### src/rtl/latch_pkg.sv
// rtl/latch_pkg.sv - shared defaults and sizing helper for the operand latch bank
package latch_pkg;

    localparam int DEFAULT_WIDTH           = 4;
    localparam int DEFAULT_CHANNELS        = 2;
    localparam int DEFAULT_DEBOUNCE_CYCLES = 16;

    // Counter runs 0..cycles-1, so $clog2(cycles) bits always suffice.
    function automatic int cnt_width(input int cycles);
        return (cycles < 2) ? 1 : $clog2(cycles);
    endfunction

endpackage

### src/rtl/button_debouncer.sv
// rtl/button_debouncer.sv - synchronizer plus stable-level debouncer with press strobe
module button_debouncer
    import latch_pkg::*;
#(
    parameter int DEBOUNCE_CYCLES = DEFAULT_DEBOUNCE_CYCLES
) (
    input  logic clk,
    input  logic reset_n,
    input  logic button_n,
    output logic press
);

    localparam int CW = cnt_width(DEBOUNCE_CYCLES);
    localparam logic [CW-1:0] CNT_MAX = CW'(DEBOUNCE_CYCLES - 1);

    logic          sync_1;
    logic          sync_2;
    logic          stable;
    logic [CW-1:0] count;
    logic          at_limit;

    // Strobe is high in the cycle whose closing edge drops the stable level,
    // so the consumer loads on exactly that edge.
    always_comb begin
        at_limit = (sync_2 != stable) && (count == CNT_MAX);
        press    = at_limit && !sync_2;
    end

    always_ff @(posedge clk or negedge reset_n) begin
        if (!reset_n) begin
            sync_1 <= 1'b1;
            sync_2 <= 1'b1;
            stable <= 1'b1;
            count  <= '0;
        end else begin
            sync_1 <= button_n;
            sync_2 <= sync_1;
            if (sync_2 == stable) begin
                count <= '0;
            end else if (at_limit) begin
                stable <= sync_2;
                count  <= '0;
            end else begin
                count <= count + 1'b1;
            end
        end
    end

endmodule

### src/rtl/operand_latch_bank.sv
// rtl/operand_latch_bank.sv - debounced per-channel operand capture with valid/ack handoff
module operand_latch_bank
    import latch_pkg::*;
#(
    parameter int WIDTH           = DEFAULT_WIDTH,
    parameter int CHANNELS        = DEFAULT_CHANNELS,
    parameter int DEBOUNCE_CYCLES = DEFAULT_DEBOUNCE_CYCLES
) (
    input  logic                      clk,
    input  logic                      reset_n,
    input  logic [CHANNELS-1:0]       save_n,
    input  logic [WIDTH-1:0]          data_input,
    output logic [CHANNELS*WIDTH-1:0] q,
    output logic [CHANNELS-1:0]       loaded,
    output logic                      operands_valid,
    input  logic                      operands_ack
);

    logic [CHANNELS-1:0] press;

    for (genvar g = 0; g < CHANNELS; g++) begin : g_btn
        button_debouncer #(
            .DEBOUNCE_CYCLES(DEBOUNCE_CYCLES)
        ) u_debouncer (
            .clk      (clk),
            .reset_n  (reset_n),
            .button_n (save_n[g]),
            .press    (press[g])
        );
    end

    // While valid is high the set is frozen: presses are dropped, only ack acts.
    always_ff @(posedge clk or negedge reset_n) begin
        if (!reset_n) begin
            q              <= '0;
            loaded         <= '0;
            operands_valid <= 1'b0;
        end else if (operands_valid) begin
            if (operands_ack) begin
                operands_valid <= 1'b0;
                loaded         <= '0;
            end
        end else begin
            for (int i = 0; i < CHANNELS; i++) begin
                if (press[i]) begin
                    q[i*WIDTH +: WIDTH] <= data_input;
                    loaded[i]           <= 1'b1;
                end
            end
            if (&loaded) begin
                operands_valid <= 1'b1;
            end
        end
    end

endmodule

### config.mk
export PLATFORM = ihp-sg13g2
export DESIGN_NAME = operand_latch_bank
export DESIGN_NICKNAME = d
export VERILOG_FILES = /design/src/rtl/latch_pkg.sv /design/src/rtl/button_debouncer.sv /design/src/rtl/operand_latch_bank.sv
export SDC_FILE = /design/constraint.sdc
export NUM_CORES = 1
export LEC_CHECK = 0
export ABC_AREA = 1
export BUFFER_PORTS_ARGS = -buffer_cell sg13g2_buf_2
export CORE_ASPECT_RATIO = 1.1
export CORE_MARGIN = 35
export CORE_UTILIZATION = 30
export CTS_CLUSTER_SIZE = 8
export DETAILED_ROUTE_END_ITERATION = 7
export PLACE_DENSITY_LB_ADDON = 0.2
export SLEW_MARGIN = 40
export SYNTH_ARGS = -nofsm -noshare
export SYNTH_HDL_FRONTEND = slang
export SYNTH_SLANG_ARGS = --single-unit
### constraint.sdc
create_clock -name clk -period 1.4 [get_ports clk]
set_clock_uncertainty 0.15 [all_clocks]
set_input_delay 0.07 -clock clk [delete_from_list [all_inputs] [get_ports clk]]
set_output_delay 0.07 -clock clk [all_outputs]
set_load 0.02 [all_outputs]
Yosys cells after proc, flatten, opt, wreduce, memory -nomap -nowiden

Index checks and enable logic that the tools add are counted.

Add/subtract/negate cells: 2
Equality and inequality tests: 7
Muxes and demuxes: 11
Bitwise operators: 3
Reductions and logical operators: 15

Operators with widths:

| kind                                                   | count |
|---|---|
| two-way mux 4 bit                                      | 4 |
| AND reduction 2 bit                                    | 7 |
| adder 4 x 1 -> 4 bit (second input constant)           | 2 |
| == test 4 bit (second input constant)                  | 2 |
| two-way mux 1 bit                                      | 5 |
| logical AND 1 bit                                      | 4 |
| two-way mux 2 bit                                      | 2 |
| nonzero test 2 bit                                     | 2 |
| NOT 1 bit                                              | 3 |
| == test 1 bit                                          | 2 |
| logical NOT 1 bit                                      | 2 |
| inequality test 1 bit                                  | 2 |
| inequality test 2 x 1 -> 1 bit (second input constant) | 1 |

Bits in registers: 25
Input port bits: 9
Word-level logic and storage cells: 51

Logic depth before layout (Yosys ltp)

Gate-level depths: netlist of run 1.

Depth after elaboration: 5
Depth in mapped cells: 5
Mapped depth without buffers: 5

Modules after synthesis

Synthesis of run 1 repeated with hierarchy kept, for this count alone.

Cells, all modules: 103
Area total of the unflattened synthesis: 1887.0 um^2

By module, submodules not included:

| module             | times used | cells an instance | area an instance (um^2) |
|---|---|---|---|
| button_debouncer   | 2          | 28                | 513.5 |
| operand_latch_bank | 1          | 47                | 860.0 |

Least setup slack after synthesis of run 1

No wires, ideal clock.

Path type: register -> register
From: register g_btn[0].u_debouncer.count[0]
To: register q[0]
Data arrival time: 613 ps
Data required time: 1130 ps
Slack: 517 ps
Cell stages (with the launch flop): 6
Path buffers: 0
Period minus slack after synthesis: 883 ps
Cell sequence: dfrbpq_1 -> nand2_2 -> nor3_2 -> nand2_2 -> nand2_1 -> nand2_1

Word-level cells in the longest chain between the ends: 4

Ends and longest elaborated chain:

| element                       | RTL line                 | source |
|---|---|---|
| start, declared               | button_debouncer.sv:19   | `logic [CW-1:0] count;` |
| start signal, assigned        | button_debouncer.sv:44   | `count <= count + 1'b1;` |
| == test 4 bit                 | button_debouncer.sv:25   | `at_limit = (sync_2 != stable) && (count == CNT_MAX);` |
| logical AND 1 bit             | button_debouncer.sv:25   |  |
| logical AND 1 bit             | button_debouncer.sv:26   | `press = at_limit && !sync_2;` |
| AND reduction 2 bit (no line) | n/a                      |  |
| end signal, assigned by index | operand_latch_bank.sv:46 | `q[i*WIDTH +: WIDTH] <= data_input;` |
| end, declared                 | operand_latch_bank.sv:13 | `output logic [CHANNELS*WIDTH-1:0] q,` |

Every way passes these cells.
A chain may end at the register's enable or synchronous reset.

Final worst setup path of run 1

From: register g_btn[0].u_debouncer.count[0]
To: register q[1]

Same word-level chain as after synthesis.

==> results.yml, run 1 <==
placement:
  gp_congestion: 0.514
  dpl.cell_count: 120
  io_buffers: 19
  detailed_place_hpwl_mm: 2.55
  post-place-ws_ns: 0.382
yosys:
  synthFlopType: "dfrbpq_1"
  synthTopCellsByCount: "25 x dfrbpq_1, 17 x nand2_1, 13 x inv_1"
  yosys.area.top_type: "dfrbpq_1"
  syn_area_um2: 1830
  syn_nets: 106
  syn_inst: 97
  synth.distinct_cells: 12
  synth.most_common_cell: "dfrbpq_1"
  yosysWarningCount: 1
  synth-seq-area-share_pct: 67.0
  synth_top_cell_area_share_pct: 67.0
  synth.top_cells.by_area: "dfrbpq_1 67%, nand2_1 6.7%, nor2_1 4.8%"
  avgSynthCellArea_um2: 18.9
  synth_seq_cells: 25
hold_path:
  min_path_type: "reg -> reg"
  hold_depth: 0
timing:
  hold_viol_final: 0
  fin_ws_ns: 0.375
  fmax_ghz: 0.976
  timing.slew.headroom_pct: 90.1
  tns_ns: 0
  setup_viol: 0
  finalCritPeriodShare_pct: 73.2
  slew_viol_final: 0
  grt_setup_unrepaired: "no"
  min_period_ns: 1.02
  worst_pin_slew_ns: 0.249
  drv_fanout: 0
global_routing:
  first_global_vias: 787
  overflow: 0
  grt_antenna_before_repair: 0
  grt_max_degree: 9
  grt_usage_pct: 2.06
  grt_pass1_wl_mm: 4.87
critical_path:
  reg2reg_depth: 5
  cp-end-kind: "register"
  start_kind: "register"
  cp_num_buf_inv: 0
  critical_path_arrival_ns: 0.96
  slowest_delay_ns: 0.22
  cpLargestDelayFamily: "simple AND/OR/NAND/NOR gates"
  cp.depth: 5
  critPathSlowestCell: "nor3_2"
  cp_max_fo: 8
  cp.required_ns: 1.33
  crit_chain: "nand2_2 > nor3_2 > nand2_2 > nand2_1 > nand2_1"
  path_class: "reg -> reg"
routing:
  via_per_inst: 5.30
  first_iter_violations: 19
  drc_errors: 0
  wire_per_inst_um: 23.4
  antenna_left: 0
  wl_metal2_mm: 1.46
  wl_metal4_um: 19
  vias: 721
  wl_mm: 3.18
  route.metal3.wl_mm: 1.69
  dr.pass1.iters: 4
floorplan:
  die_area_um2: 21900
  start_util_pct: 32.5
  ios: 20
  nWellTaps: 0
  die_w_um: 144
  core_area_um2: 5620
  std_cell_rows: 20
  die_h_um: 152
final_layout:
  fill_cells: 360
  finalNonFillerCells: 136
  area_delta_synth_final_pct: 23.0
  layout-drive-gt1-share_pct: 23.5
  fin_nets: 144
  antennaDiodeCount: 0
clocking:
  insertion_delay_ns: 0.20
  cts-buffers-inserted: 5
  htreeDepth: 2
  cts_tree: "done"
  clock_sinks: 25
  postCtsSetupRepairBufs: 0
  holdBufCountCts: 8
  root_buffer: "buf_4"
  cts_resized: 0
  cts_buffer_depth: 2
  clk_pin_slew_ns: 0.05
power_and_ir_drop:
  irDropWorstVdd_v: 0.00746
  powerDensity_nw_per_um2: 602
  power_leakage_nw: 221
  p_total_mw: 1.36
run_status:
  status: "finished, final reports clean"
run:
  drv_cap: 0
layer usage:
metal   GRT usage, %  vias up  share of wire [%]
Metal3          4.16        4                 53
Metal2          4.04      304                 46
Metal5             0        -                  0
Metal1             -      413                  -
Metal4             0        0               0.60
state kept, by name (all words and copies together), names as in the netlist:
signal,flops
g_btn.u_debouncer.count,8
g_btn.u_debouncer.stable,2
g_btn.u_debouncer.sync_1,2
g_btn.u_debouncer.sync_2,2
loaded,2
operands_valid,1
q,8
final cells by class:
cell class                 instances  area (um^2)  area share [%]
multi-input combinational         59          533            23.7
sequential                        25         1220            54.4
inverter                          13         70.8            3.15
timing repair buffer              31          332            14.8
clock inverter                     3         16.3           0.726
clock buffer                       5         72.6            3.23
worst reg2reg max path, delay by kind of cell (launching register included):
family	cells	stage delay (ns)
DFF	1	0.21
and+or+nand+nor	5	0.56
through the flow:
step / instance area, um^2 / hold WS [ns] / util, %
finish: 2250 / 0.0470 / 40.0
global route: 2250 / 0.0577 / 40.0
CTS: 2250 / 0.0477 / 40.0
detailed placement: 2030 / 0.0287 / 36.1
global placement: 2030 / 0.0282 / 36.1
floorplan: 1830 / -0.0292 / -
power breakdown:
group          internal (mW)  switching (mW)
registers              0.963          0.0150
clock network          0.138           0.154
logic                 0.0396          0.0459
final timing paths:
path,startpoint,end,slack (ns)
worst max-delay path,g_btn[0].u_debouncer.count[0]$_DFF_PN0_,q[1]$_DFFE_PN0P_,0.38
worst min-delay path,g_btn[0].u_debouncer.sync_1$_DFF_PN1_,g_btn[0].u_debouncer.sync_2$_DFF_PN1_,0.05
worst max register to register,g_btn[0].u_debouncer.count[0]$_DFF_PN0_,q[1]$_DFFE_PN0P_,0.38
worst min register to register,g_btn[0].u_debouncer.sync_1$_DFF_PN1_,g_btn[0].u_debouncer.sync_2$_DFF_PN1_,0.05
max in group asynchronous,reset_n,g_btn[1].u_debouncer.count[2]$_DFF_PN0_,0.51
min in group asynchronous,reset_n,g_btn[1].u_debouncer.count[0]$_DFF_PN0_,0.31
placed cells by master, fill, tap and decap left out, drive strengths merged:
cell type,instances
buf,28
dlygate4sd3,8
dfrbpq,25
nand2,21
a21oi,3
nor3,11
xnor2,2
inv,16
o21ai,1
nand3,8
nor2,12
a21o,1
kinds of logic (layout without fill, tap and decap cells):
logic type             count (synthesis)  in the layout  share of synthesized area (%)
XOR/XNOR                               2              2                           1.59
buffers and inverters                 13             52                           3.87
AO/OA/AOI/OAI                          5              5                           2.68
AND/OR/NAND/NOR                       52             52                           24.9
flip-flops                            25             25                           67.0
Power figures use the tool's default switching activity.
==> inputs of run 2 (changes only) <==
==> constraint.sdc (replaced) <==
create_clock -name clk -period 1 [get_ports clk]
set_clock_uncertainty 0.15 [all_clocks]
set_input_delay 0.05 -clock clk [delete_from_list [all_inputs] [get_ports clk]]
set_output_delay 0.05 -clock clk [all_outputs]
set_load 0.02 [all_outputs]
==> results.yml, run 2 (synthesized netlist as in run 1, its figures left out) <==
routing:
  dr.pass1.iters: 4
  wl_metal4_um: 5
  via_per_inst: 5.02
  wl_mm: 3.26
  route.top_layer_used: "Metal4"
  antenna_left: 0
  first_iter_violations: 25
  route.metal3.wl_mm: 1.66
  drc_errors: 0
  vias: 733
  wire_per_inst_um: 22.3
  wl_metal2_mm: 1.59
final_layout:
  antennaDiodeCount: 0
  layout-drive-gt1-share_pct: 26.7
  multi_input_area_um2: 533
  seqCellArea_um2: 1230
  final_core_util_pct: 41.5
  layout_commonest_cell: "buf_2"
  fin_nets: 154
  mostFrequentLayoutCells: "22 x buf_2, 21 x dfrbpq_1, 17 x nand2_1, 16 x inv_1, 12 x nor2_1"
  area_delta_synth_final_pct: 27.7
  top_regs: "g_btn.u_debouncer.count x8, q x8"
  fill_cells: 358
clocking:
  cts_buffer_depth: 2
  clock_sinks: 25
  root_buffer: "buf_4"
  cts_tree: "done"
  clk_pin_slew_ns: 0.05
  htreeDepth: 2
  insertion_delay_ns: 0.19
  cts-buffers-inserted: 5
placement:
  gp_congestion: 0.512
  io_buffers: 19
  detailed_place_hpwl_mm: 2.64
global_routing:
  grt_antenna_before_repair: 0
  overflow: 0
  grt_usage_pct: 2.10
  grt_max_degree: 9
  first_global_vias: 806
  grt_pass1_wl_mm: 5.06
timing:
  timing.slew.headroom_pct: 93.0
  drv_fanout: 0
  setup_viol: 0
  finalCritPeriodShare_pct: 93.6
  tns_ns: 0
  worst_pin_slew_ns: 0.175
  hold_viol_final: 0
  fmax_ghz: 1.07
  min_period_ns: 0.936
  grt_setup_unrepaired: "no"
  slew_viol_final: 0
floorplan:
  die_w_um: 144
  die_area_um2: 21900
  ios: 20
  std_cell_rows: 20
  core_area_um2: 5620
  die_h_um: 152
  start_util_pct: 32.5
  nWellTaps: 0
critical_path:
  reg2reg_depth: 5
  cp_max_fo: 5
  start_kind: "register"
  r2r_start: "g_btn[1].u_debouncer.count[0]$_DFF_PN0_"
  reg2reg_to: "g_btn[1].u_debouncer.count[3]$_DFF_PN0_"
  critical_path_arrival_ns: 0.86
  path_class: "reg -> reg"
  cp.required_ns: 0.92
  r2r_slack_ns: 0.06
  cp-end-kind: "register"
hold_path:
  min_path_type: "reg -> reg"
  hold_depth: 0
  hold_end: "g_btn[1].u_debouncer.sync_2$_DFF_PN1_"
  hold_start: "g_btn[1].u_debouncer.sync_1$_DFF_PN1_"
run_status:
  status: "finished, final reports clean"
power_and_ir_drop:
  irDropWorstVdd_v: 0.00612
  power_leakage_nw: 216
  powerDensity_nw_per_um2: 818
  p_total_mw: 1.91
run:
  drv_cap: 0
[run 2: per-stage QoR]
| step | worst slack, ns | cells | hold WS, ns | area [um^2] |
|---|---|---|---|---|
| finish | 0.0636 | 146 | 0.0469 | 2340 |
| global route | 0.00151 | 146 | 0.0501 | 2340 |
| CTS | 0.0346 | 141 | 0.0483 | 2290 |
| detailed placement | 0.0510 | 125 | 0.0109 | 2070 |
| global placement | 0.0567 | 125 | 0.00909 | 2070 |
| floorplan | 0.117 | 97 | -0.0492 | 1830 |
[run 2: what timing repair did]
item                                    4_1_cts  5_1_grt
setup buffers                                 0        5
hold buffers                                  8        0
endpoints found under the setup margin        0        7
resized for setup                             0        6
hold endpoints to repair                     16        0
[run 2: report_power, final]
group          switching (mW)  internal (mW)  total [mW]
sequential             0.0165           1.35        1.37
clock                   0.217          0.194       0.411
combinational          0.0700         0.0608       0.131
total                   0.303           1.61        1.91
[run 2: cell type report]
cell class,instances,area share [%]
clock buffer,5,3.11
sequential,25,52.8
clock inverter,3,0.699
inverter,13,3.03
multi-input combinational,59,22.8
timing repair buffer,41,17.6
[run 2: worst max-delay path by stage]
stage / slack (ns) / startpoint / to / cells after the start
final: 0.06 / g_btn[1].u_debouncer.count[0]$_DFF_PN0_ / g_btn[1].u_debouncer.count[3]$_DFF_PN0_ / 5
after global routing: 0.002 / g_btn[1].u_debouncer.count[0]$_DFF_PN0_ / q[5]$_DFFE_PN0P_ / 5
after CTS: 0.03 / g_btn[1].u_debouncer.count[0]$_DFF_PN0_ / q[5]$_DFFE_PN0P_ / 5
after detailed placement: 0.05 / g_btn[1].u_debouncer.count[0]$_DFF_PN0_ / q[5]$_DFFE_PN0P_ / 5
after global placement: 0.06 / g_btn[0].u_debouncer.count[0]$_DFF_PN0_ / q[1]$_DFFE_PN0P_ / 5
after floorplan: 0.12 / g_btn[0].u_debouncer.count[0]$_DFF_PN0_ / q[0]$_DFFE_PN0P_ / 5
[run 2: metal layers]
layer | vias to the layer above | global-route usage (%)
Metal5 | - | 0
Metal2 | 307 | 4.47
Metal4 | 0 | 0
Metal1 | 424 | -
Metal3 | 2 | 3.97
[run 2: worst max-delay path: stages, from the launching register on]
cell      delay [ns]
dfrbpq_2        0.20
nand2_2         0.07
nor3_2          0.16
buf_2           0.13
buf_1           0.07
nor3_1          0.04
==> inputs of run 3 (changes only) <==
==> constraint.sdc (replaced) <==
create_clock -name clk -period 1 [get_ports clk]
set_clock_uncertainty 0.15 [all_clocks]
set_input_delay 0.15 -clock clk [delete_from_list [all_inputs] [get_ports clk]]
set_output_delay 0.15 -clock clk [all_outputs]
set_load 0.02 [all_outputs]
==> results.yml, run 3 (synthesized netlist as in run 1, its figures left out) <==
global_routing:
  overflow: 0
  grt_antenna_before_repair: 0
  grt_usage_pct: 2.12
  grt_max_degree: 9
  use_metal2_pct: 4.39
  first_global_vias: 794
  metal3_usage_pct: 4.08
  grt_pass1_wl_mm: 5.01
  top_usage_layer: "Metal2"
  metal4_usage_pct: 0
critical_path:
  reg2reg_depth: 5
  critical_path_arrival_ns: 0.88
  path_class: "reg -> reg"
  start_kind: "register"
  cp.required_ns: 0.93
  r2r_start: "g_btn[1].u_debouncer.count[0]$_DFF_PN0_"
  r2r_slack_ns: 0.05
  reg2reg_to: "q[5]$_DFFE_PN0P_"
  cp-end-kind: "register"
  slowest_delay_ns: 0.20
  cp_max_fo: 5
  crit_chain: "nand2_2 > nor3_2 > buf_2 > nand3_1 > nand2_1"
  critPathSlowestCell: "dfrbpq_2"
routing:
  antenna_left: 0
  vias: 728
  wl_metal4_um: 15
  via_per_inst: 5.16
  wl_mm: 3.29
  first_iter_violations: 17
  drc_errors: 0
  wire_per_inst_um: 23.3
  route.metal3.wl_mm: 1.67
  dr.pass1.iters: 4
  wl_metal2_mm: 1.61
floorplan:
  start_util_pct: 32.5
  nWellTaps: 0
  die_area_um2: 21900
  die_h_um: 152
  ios: 20
  core_area_um2: 5620
  die_w_um: 144
  std_cell_rows: 20
placement:
  place_area_um2: 2070
  gp_congestion: 0.513
  post-place-ws_ns: 0.0512
  dpl.cell_count: 125
  detailed_place_hpwl_mm: 2.64
  io_buffers: 19
timing:
  worst_pin_slew_ns: 0.187
  finalCritPeriodShare_pct: 95.4
  drv_fanout: 0
  fin_ws_ns: 0.0463
  tns_ns: 0
  min_period_ns: 0.954
  slew_viol_final: 0
  hold_viol_final: 0
  fmax_ghz: 1.05
  timing.slew.headroom_pct: 92.5
  grt_setup_unrepaired: "yes"
  setup_viol: 0
power_and_ir_drop:
  p_total_mw: 1.91
  power_leakage_nw: 221
  powerDensity_nw_per_um2: 836
  irDropWorstVdd_v: 0.0103
final_layout:
  fin_nets: 149
  finalNonFillerCells: 141
  fill_cells: 347
  antennaDiodeCount: 0
  layout_commonest_cell: "buf_2"
  top_regs: "g_btn.u_debouncer.count x8, q x8"
  layout-drive-gt1-share_pct: 28.4
  stdcell_area_um2: 2280
  area_delta_synth_final_pct: 24.8
  mostFrequentLayoutCells: "23 x buf_2, 21 x dfrbpq_1, 17 x nand2_1, 16 x inv_1, 12 x nor2_1"
clocking:
  htreeDepth: 2
  cts-buffers-inserted: 5
  clk_pin_slew_ns: 0.05
  cts_buffer_depth: 2
  clock_sinks: 25
  root_buffer: "buf_4"
  cts_tree: "done"
  insertion_delay_ns: 0.19
hold_path:
  min_path_type: "in -> async"
run:
  drv_cap: 0
run_status:
  status: "finished, final reports clean"
run 3: what timing repair did:
item                                    4_1_cts  5_1_grt
hold buffers                                  6        0
resized for setup                             0        7
endpoints found under the setup margin        0        7
setup buffers                                 0        2
hold endpoints to repair                      9        0
run 3: worst max path at each step:
stage,startpoint,to,depth (start not counted)
final,g_btn[1].u_debouncer.count[0]$_DFF_PN0_,q[5]$_DFFE_PN0P_,5
after CTS,operands_valid$_DFF_PN0_,operands_valid,2
after global routing,g_btn[0].u_debouncer.count[1]$_DFF_PN0_,q[1]$_DFFE_PN0P_,5
after detailed placement,g_btn[1].u_debouncer.count[0]$_DFF_PN0_,q[5]$_DFFE_PN0P_,5
after floorplan,g_btn[0].u_debouncer.count[0]$_DFF_PN0_,q[0]$_DFFE_PN0P_,5
after global placement,g_btn[0].u_debouncer.count[0]$_DFF_PN0_,q[1]$_DFFE_PN0P_,5
run 3: layout make-up:
type                            count  area, um^2  area share, %
Clock inverter                      3        16.3          0.715
Timing Repair Buffer               36         357           15.7
Clock buffer                        5        72.6           3.18
Multi-Input combinational cell     59         533           23.4
Inverter                           13        70.8           3.10
Sequential cell                    25        1230           54.0
run 3: per-layer routing:
metal | vias up | part of all wire [%]
Metal2 | 305 | 49
Metal4 | 0 | 0.46
Metal1 | 415 | -
Metal3 | 8 | 51
Metal5 | - | 0
run 3: power by group:
part           switching, mW  internal (mW)
Combinational         0.0712         0.0593
Clock                  0.216          0.194
Sequential            0.0162           1.35
run 3: per-stage QoR:
| stage | hold WS, ns | util, % |
|---|---|---|
| CTS | 0.0279 | 40.1 |
| global placement | 0.0350 | 36.8 |
| global route | 0.0286 | 40.6 |
| floorplan | 0.0336 | - |
| finish | 0.0291 | 40.6 |
| detailed placement | 0.0342 | 36.8 |
run 3: worst max-delay path, delay by kind of cell, from the launching register on:
kind	cells	cell delay [ns]
AND/OR/NAND/NOR	4	0.36
buffers and inverters	1	0.14
flip-flops	1	0.20
